## config.mk

```make
export PLATFORM = asap7
export DESIGN_NAME = goertzel_sample_buffer_flat
export DESIGN_NICKNAME = d
export VERILOG_FILES = /design/src/rtl/goertzel_sample_buffer_if.sv /design/src/rtl/goertzel_sample_buffer.sv /design/src/flat_wrapper.sv
export SDC_FILE = /design/constraint.sdc
export NUM_CORES = 2
export LEC_CHECK = 0
export BUFFER_PORTS_ARGS = -buffer_cell BUFx2_ASAP7_75t_R
export CAP_MARGIN = 20
export CORE_AREA = 2 2 121 61.8
export CORNER = TC
export CTS_CLUSTER_SIZE = 30
export DETAILED_ROUTE_END_ITERATION = 12
export DIE_AREA = 0 0 123 63.8
export GPL_ROUTABILITY_DRIVEN = 0
export PLACE_DENSITY = 0.65
export SYNTH_ARGS = -nofsm -noshare
export SYNTH_HDL_FRONTEND = slang
export SYNTH_SLANG_ARGS = --single-unit
```

## constraint.sdc

```tcl
# times in ps, capacitances in fF
create_clock -name sys_clk -period 605 [get_ports sys_clk]
set_clock_uncertainty 15 [all_clocks]
set_input_delay 151.25 -clock sys_clk [delete_from_list [all_inputs] [get_ports sys_clk]]
set_output_delay 151.25 -clock sys_clk [all_outputs]
set_load 5 [all_outputs]
```

## src/rtl/goertzel_sample_buffer_if.sv

```systemverilog
// Sample-stream and loop-core port bundle for goertzel_sample_buffer.
// master = upstream source plus Goertzel core, slave = the buffer itself.
interface goertzel_sample_buffer_if #(
    parameter int B_W = 8,
    parameter int A_W = 9
);
    logic [B_W-1:0] in_data;
    logic           in_valid;
    logic           in_ready;
    logic [A_W-1:0] read_address;
    logic [B_W-1:0] data_n;
    logic           start;
    logic           done;
    logic           busy;

    modport master (
        output in_data, in_valid, read_address, done,
        input  in_ready, data_n, start, busy
    );

    modport slave (
        input  in_data, in_valid, read_address, done,
        output in_ready, data_n, start, busy
    );
endinterface

```

## src/rtl/goertzel_sample_buffer.sv

```systemverilog
// Frame capture buffer for the Goertzel loop core: fills 2^A_W samples, pulses start, serves reads until done.
// Optional feature macro GOERTZEL_BUF_DROP_EN: accept-and-discard samples while serving, counted in drop_cnt.
module goertzel_sample_buffer #(
    parameter int B_W = 8,
    parameter int A_W = 9
) (
    input  logic                     sys_clk,
    input  logic                     rst,
    input  logic                     arm,
    goertzel_sample_buffer_if.slave  bus,
    output logic [7:0]               frame_cnt
`ifdef GOERTZEL_BUF_DROP_EN
    ,
    output logic [15:0]              drop_cnt
`endif
);
    localparam int DEPTH = 1 << A_W;

    typedef enum logic [1:0] {
        IDLE   = 2'd0,
        FILL   = 2'd1,
        LAUNCH = 2'd2,
        SERVE  = 2'd3
    } state_t;

    state_t         state_q, state_d;
    logic [A_W-1:0] wr_ptr_q, wr_ptr_d;
    logic           in_ready_q, in_ready_d;
    logic           start_q, start_d;
    logic           busy_q, busy_d;
    logic [7:0]     frame_cnt_q, frame_cnt_d;
    logic [B_W-1:0] data_n_q;
    logic           xfer_s;
    logic           wr_en_s;

    logic [B_W-1:0] mem [0:DEPTH-1];

    // Next-state and output decode; in_ready/start are registered from the next state.
    always_comb begin
        state_d     = state_q;
        wr_ptr_d    = wr_ptr_q;
        busy_d      = busy_q;
        frame_cnt_d = frame_cnt_q;
        wr_en_s     = 1'b0;
        xfer_s      = bus.in_valid && in_ready_q;
        case (state_q)
            IDLE: begin
                if (arm) begin
                    state_d  = FILL;
                    wr_ptr_d = '0;
                end else begin
                    state_d  = IDLE;
                end
            end
            FILL: begin
                if (xfer_s) begin
                    wr_en_s  = 1'b1;
                    wr_ptr_d = wr_ptr_q + A_W'(1);
                end else begin
                    wr_ptr_d = wr_ptr_q;
                end
                // Disarming throws away the partial frame, but this cycle's sample is still written.
                if (!arm) begin
                    state_d  = IDLE;
                    wr_ptr_d = '0;
                end else if (xfer_s && (wr_ptr_q == {A_W{1'b1}})) begin
                    state_d  = LAUNCH;
                end else begin
                    state_d  = FILL;
                end
            end
            LAUNCH: begin
                state_d     = SERVE;
                busy_d      = 1'b1;
                frame_cnt_d = frame_cnt_q + 8'd1;
            end
            SERVE: begin
                if (bus.done) begin
                    state_d  = arm ? FILL : IDLE;
                    busy_d   = 1'b0;
                    wr_ptr_d = '0;
                end else begin
                    state_d  = SERVE;
                end
            end
            default: begin
                state_d  = IDLE;
                wr_ptr_d = '0;
                busy_d   = 1'b0;
            end
        endcase
`ifdef GOERTZEL_BUF_DROP_EN
        in_ready_d = (state_d == FILL) || (state_d == SERVE);
`else
        in_ready_d = (state_d == FILL);
`endif
        start_d = (state_d == LAUNCH);
    end

    // Control state and registered outputs.
    always_ff @(posedge sys_clk or posedge rst) begin
        if (rst) begin
            state_q     <= IDLE;
            wr_ptr_q    <= '0;
            in_ready_q  <= 1'b0;
            start_q     <= 1'b0;
            busy_q      <= 1'b0;
            frame_cnt_q <= 8'd0;
        end else begin
            state_q     <= state_d;
            wr_ptr_q    <= wr_ptr_d;
            in_ready_q  <= in_ready_d;
            start_q     <= start_d;
            busy_q      <= busy_d;
            frame_cnt_q <= frame_cnt_d;
        end
    end

    // Sample memory write port; contents are intentionally not reset.
    always_ff @(posedge sys_clk) begin
        if (wr_en_s) begin
            mem[wr_ptr_q] <= bus.in_data;
        end
    end

    // Registered read port, updated in every state.
    always_ff @(posedge sys_clk or posedge rst) begin
        if (rst) begin
            data_n_q <= '0;
        end else begin
            data_n_q <= mem[bus.read_address];
        end
    end

`ifdef GOERTZEL_BUF_DROP_EN
    logic [15:0] drop_cnt_q, drop_cnt_d;

    // Discarded-sample counter, saturating, restarted with each new frame.
    always_comb begin
        if (state_q == LAUNCH) begin
            drop_cnt_d = 16'd0;
        end else if ((state_q == SERVE) && xfer_s && (drop_cnt_q != 16'hFFFF)) begin
            drop_cnt_d = drop_cnt_q + 16'd1;
        end else begin
            drop_cnt_d = drop_cnt_q;
        end
    end

    // Drop counter register.
    always_ff @(posedge sys_clk or posedge rst) begin
        if (rst) begin
            drop_cnt_q <= 16'd0;
        end else begin
            drop_cnt_q <= drop_cnt_d;
        end
    end

    assign drop_cnt = drop_cnt_q;
`endif

    assign bus.in_ready = in_ready_q;
    assign bus.start    = start_q;
    assign bus.busy     = busy_q;
    assign bus.data_n   = data_n_q;
    assign frame_cnt    = frame_cnt_q;
endmodule

```

## src/flat_wrapper.sv

```systemverilog
// flat-port wrapper written by rule: the top's interface ports become plain ports
module goertzel_sample_buffer_flat 
#(
    parameter int B_W = 8,
    parameter int A_W = 9
)
  (sys_clk, rst, arm, frame_cnt, bus_in_data, bus_in_valid, bus_read_address, bus_done, bus_in_ready, bus_data_n, bus_start, bus_busy);
  goertzel_sample_buffer_if #(.B_W(B_W), .A_W(A_W)) bus_i ();
  input  logic sys_clk;
  input  logic rst;
  input  logic arm;
  output logic [7:0] frame_cnt;
  input wire logic [$bits(bus_i.in_data)-1:0] bus_in_data;
  input wire logic [$bits(bus_i.in_valid)-1:0] bus_in_valid;
  input wire logic [$bits(bus_i.read_address)-1:0] bus_read_address;
  input wire logic [$bits(bus_i.done)-1:0] bus_done;
  output wire logic [$bits(bus_i.in_ready)-1:0] bus_in_ready;
  output wire logic [$bits(bus_i.data_n)-1:0] bus_data_n;
  output wire logic [$bits(bus_i.start)-1:0] bus_start;
  output wire logic [$bits(bus_i.busy)-1:0] bus_busy;
  assign bus_i.in_data = bus_in_data;
  assign bus_i.in_valid = bus_in_valid;
  assign bus_i.read_address = bus_read_address;
  assign bus_i.done = bus_done;
  assign bus_in_ready = bus_i.in_ready;
  assign bus_data_n = bus_i.data_n;
  assign bus_start = bus_i.start;
  assign bus_busy = bus_i.busy;
  goertzel_sample_buffer #(.B_W(B_W), .A_W(A_W)) u_core (.sys_clk(sys_clk), .rst(rst), .arm(arm), .bus(bus_i), .frame_cnt(frame_cnt));
endmodule
```

==> Word-level counts from Yosys, hierarchy flattened <==
Memory sizes are Yosys's and may differ from the RTL's. A register that Yosys moved wholly into a read port is not among the register bits.
Index checks and enable logic that the tools add are counted.
{ "word_totals": {"output_inout_bits": 19, "elab_cells": 41, "in_bits": 22, "ram_bits": 4096, "reg_bits": 22, "n_memories": 1} }
{ "mem_list": {"columns": ["name", "words", "width", "read_ports", "rd_ports_with_merged_regs", "wr", "line", "text"], "rows": [
  ["u_core.mem", 512, 8, 1, 1, 1, "goertzel_sample_buffer.sv:36", "logic [B_W-1:0] mem [0:DEPTH-1];"]
]} }
{ "classes": {"add_sub_neg": 2, "n_mux": 16, "n_eq_ne": 9, "reduce_logical": 7} }
{ "op_table": {"columns": ["operator", "count"], "rows": [
  ["$mux 9", 4],
  ["$pmux 9 s3", 1],
  ["$add 9x1->9 const B", 1],
  ["$eq 9x9->1 const B", 1],
  ["$add 8x1->8 const B", 1],
  ["$pmux 2 s4", 1],
  ["$eq 2x2->1 const B", 3],
  ["$mux 1", 6],
  ["$mux 2", 3],
  ["$eq 2x1->1 const B", 2],
  ["$ne 2x2->1 const B", 2],
  ["$reduce_and 4->1", 1],
  ["$ne 3x2->1 const B", 1],
  ["$reduce_bool 3->1", 1],
  ["$logic_and 1x1->1", 2],
  ["$logic_not 2->1", 1],
  ["$pmux 1 s2", 1],
  ["$reduce_and 2->1", 1],
  ["$reduce_bool 2->1", 1]
]} }

==> Logic depth before layout (Yosys ltp) <==
{ "logic_depth": {"word_depth": 6, "ltp_mapped": 13, "ltp_nobuf": 8} }

==> Worst setup path after synthesis <==
Ideal clock, no wire load.
{ "synth_path": {"path_type": "input port to flip-flop", "from": "input port bus_read_address[1]", "to": "register u_core.data_n_q[0] (netlist: u_core.bus.data_n[0]), read port of u_core.mem", "path_buffers": 5, "slack_ps": 116.5, "arrival_ps": 445.1, "stages": 11, "t_required_ps": 561.6, "cell_sequence": "BUFx6f > BUFx2 > BUFx2 > BUFx2 > BUFx2 > AO21x1 > OA211x2 > OR3x1 > NAND3x1 > AOI211x1 > AOI211x1"} }
{ "synth_lines": {"columns": ["item", "line", "text"], "rows": [
  ["start, declared", "flat_wrapper.sv:15", "input wire logic [$bits(bus_i.read_address)-1:0] bus_read_address;"],
  ["end, declared", "goertzel_sample_buffer.sv:32", "logic [B_W-1:0] data_n_q;"]
]} }

==> Final worst setup path <==
{ "layout_path": {"from": "register u_core.state_q[0]", "to": "memory u_core.mem[275][4]"} }
{ "layout_via": {"elab_chain_cells": 4} }
{ "layout_rtl": {"columns": ["item", "line", "text"], "rows": [
  ["start, declared", "goertzel_sample_buffer.sv:26", "state_t state_q, state_d;"],
  ["start signal, assigned", "goertzel_sample_buffer.sv:110", "state_q <= state_d;"],
  ["$eq 2x1->1", "goertzel_sample_buffer.sv:46", "case (state_q)"],
  ["$mux 1", "goertzel_sample_buffer.sv:46", null],
  ["$mux 1", "goertzel_sample_buffer.sv:121", "if (wr_en_s) begin"],
  ["$mux 1 (not written as such)", "goertzel_sample_buffer.sv:122", "mem[wr_ptr_q] <= bus.in_data;"],
  ["end, declared", "goertzel_sample_buffer.sv:36", null]
]} }
Every way passes these cells.

==> results.json <==
{
  "slew_violations": 3,
  "peakVddDrop_mv": 3.53,
  "stdcell_count": 22000,
  "worstSetupStartpointType": "register",
  "final_net_count": 20900,
  "track_usage_pct": 11.3,
  "clkPwrFrac_pct": 43.1,
  "fin_crit_ps": 567,
  "cts_root_buffer": "BUFx24",
  "core_sq_um": 7060,
  "hold_violations": 0,
  "cts_resized": 0,
  "power_density_nw_per_um2": 5730,
  "max-cap-violations": 0,
  "max_slew_margin_pct": -0.208,
  "place_area_sq_um": 2790,
  "ant_nets": 0,
  "clock_path_buffers": 4,
  "drc_errors": 0,
  "synth_top_area_share_pct": 42.3,
  "status": "finished with violations",
  "synth_top_area_cell": "DFFHQNx1",
  "seq_power_share_pct": 48.8,
  "reg2regPathDepth": 9,
  "postRouteWirelength_um": 78100,
  "drive_gt1_share_pct": 30.3,
  "p_sw_mw": 3.80,
  "cp_common_cell": "NOR2x1",
  "cp_slowest_cell": "AND3x1",
  "crit_type": "register to register",
  "avgViaCountPerCell": 9.13,
  "die_w_um": 123,
  "grt_pass1_vias": 170000,
  "clock_latency_ps": 148,
  "cp_num_buf_inv": 3,
  "dr.pass1.iters": 5,
  "p_leak_nw": 2930,
  "finalSetupTns_ps": 0,
  "ys_async_sr_fraction_pct": 0.727,
  "p_int_mw": 12.9,
  "yosysWarningCount": 1,
  "grt_pass1_wl_um": 110000,
  "syn2layout_area_growth_pct": 3.21,
  "path_cells": "INVx1 > AND4x1 > AND3x1 > NAND2x1 > BUFx6f > NOR2x1 > BUFx3 > NOR2x1 > AO21x1",
  "row_count": 220,
  "syn_avg_cell_area_sq_um": 0.129,
  "nFillCells": 31600,
  "hold_depth": 1,
  "arrival_ps": 685,
  "rsz0062_at_grt": "false",
  "synthTopCellsByArea": "DFFHQNx1, NAND2x1, OA21x2",
  "setup_viol": 0,
  "io_pins": 41,
  "ys_seq_area_share_pct": 42.7,
  "crit_required_ps": 723,
  "power_mw": 16.7,
  "post-cts-setup-buffers": 0,
  "cts_tree": "built",
  "fp.dieH_um": 63.8,
  "holdWs_ps": 38.0,
  "final_core_util_pct": 41.3,
  "clock-sinks": 4126,
  "drt_iter0_markers": 5344,
  "portBuffers": 40,
  "worst_slack_ps": 38.4,
  "wire_per_inst_um": 3.56,
  "grt_max_degree": 104,
  "synth_area_sq_um": 2820,
  "synth-seq-cells": 4126,
  "syn_inst": 22000,
  "yosysMostFrequentCell": "DFFHQNx1",
  "start_util_pct": 40.0,
  "synth_common_cells": "DFFHQNx1, NAND2x1, OA21x2",
  "vias": 200000,
  "synth.distinct_cells": 39,
  "hold_buffers": 5,
  "diodes": 0,
  "numCtsBuffers": 208,
  "dieArea_sq_um": 7850,
  "cp_max_fo": 16,
  "crit_family": "simple AND/OR/NAND/NOR gates",
  "post-place-ws_ps": -22.2,
  "cts_max_level": 4,
  "crit_path_max_incr_delay_ps": 102,
  "p_sw_share_pct": 22.8,
  "design_area_sq_um": 2910,
  "fmax_ghz": 1.77,
  "path_clk_slew_ps": 17,
  "period_share_pct": 93.6,
  "cp.depth": 9,
  "hold_path.class": "register to register",
  "grt_overflow": 0,
  "place_inst": 21600,
  "pwr-share-comb_pct": 8.1,
  "violations": "max-slew violations",
  "tightest_slew_ps": 321,
  "end_kind": "register",
  "synth_flop_cell": "DFFHQNx1",
  "dpl.hpwl_um": 50600
}
cell families (layout without fill, tap and decap cells):
| kind of cell | Yosys count | in the layout | share of synthesized area, % |
|---|---|---|---|
| xor+xnor | 10 | 10 | 0.0568 |
| buf+inv | 3417 | 2508 | 7.77 |
| flops | 4126 | 4126 | 42.7 |
| other cells | 1 | 30 | 0.00155 |
| simple gates | 7313 | 7313 | 22.8 |
| compound gates | 7086 | 7086 | 26.7 |
worst reg2reg max path: cells and delay by family, from the launching register on:
| family | cells | stage delay, ps |
|---|---|---|
| AND/OR/NAND/NOR | 5 | 313 |
| buffers and inverters | 3 | 126 |
| flip-flops | 1 | 78 |
| AO/OA/AOI/OAI | 1 | 24 |
sequential cells by signal, summed over array words and instances, names as in the netlist:
register / flops
u_core.bus.data_n: 8
u_core.bus.in_ready: 1
u_core.frame_cnt: 8
u_core.state_q: 2
u_core.wr_ptr_q: 9
u_core.bus.start: 1
u_core.bus.busy: 1
u_core.mem: 4096
per-layer routing:
layer,track usage [%],wire length [um],vias up
M2,27.3,29100,113000
M7,0.0905,72,-
M3,22.5,36300,14300
M6,0.0534,53,6
M4,3.96,11000,993
M5,1.46,1550,34
M1,-,-,71600
power by group through the flow:
stage | clock (mW) | sequential (mW) | combinational, mW
final | 7.20 | 8.14 | 1.35
after global routing | 7.42 | 8.12 | 1.38
after CTS | 7.19 | 8.16 | 1.33
after detailed placement | 0 | 8.43 | 1.33
after global placement | 0 | 8.43 | 1.32
after floorplan | 0 | 8.42 | 0.987
cell usage in the layout (no fill, tap or decap), types with 94 or more instances in the layout:
| master | n |
|---|---|
| OA21x2 | 2392 |
| OR4x1 | 189 |
| AOI211x1 | 267 |
| AO21x1 | 2367 |
| AO221x1 | 127 |
| NOR2x1 | 1217 |
| NAND2x1 | 3861 |
| OR2x2 | 682 |
| DFFHQNx1 | 4096 |
| INVx1 | 1152 |
| AND3x1 | 895 |
| OAI21x1 | 235 |
| OR3x1 | 94 |
| OA33x2 | 117 |
| BUFx3 | 571 |
| OA211x2 | 1337 |
| AND2x2 | 357 |
| BUFx24 | 236 |
| BUFx6f | 295 |
final cells by class:
| type | instances | area, sq um | share of cell area [%] |
|---|---|---|---|
| Clock buffer | 331 | 115 | 3.93 |
| Clock inverter | 47 | 5.88 | 0.202 |
| Sequential cell | 4126 | 1210 | 41.4 |
| Timing Repair Buffer | 972 | 111 | 3.82 |
| Tap cell | 884 | 25.8 | 0.885 |
| Multi-Input combinational cell | 14400 | 1400 | 48.0 |
| Inverter | 1158 | 51.1 | 1.75 |
| Tie cell | 30 | 1.31 | 0.0450 |
worst paths after layout:
kind,end,startpoint,slack [ps]
min in group asynchronous,u_core.frame_cnt[2]$_DFFE_PP0P_,rst,53
hold reg to reg,u_core.mem[97][2]$_DFFE_PP_,u_core.mem[97][2]$_DFFE_PP_,38
max in group asynchronous,u_core.bus.data_n[4]$_DFF_PP0_,rst,390
hold / removal,u_core.mem[97][2]$_DFFE_PP_,u_core.mem[97][2]$_DFFE_PP_,38
setup reg to reg,u_core.mem[275][4]$_DFFE_PP_,u_core.state_q[0]$_DFF_PP0_,38
setup / recovery,u_core.mem[275][4]$_DFFE_PP_,u_core.state_q[0]$_DFF_PP0_,38
Power figures use the tool's default switching activity.
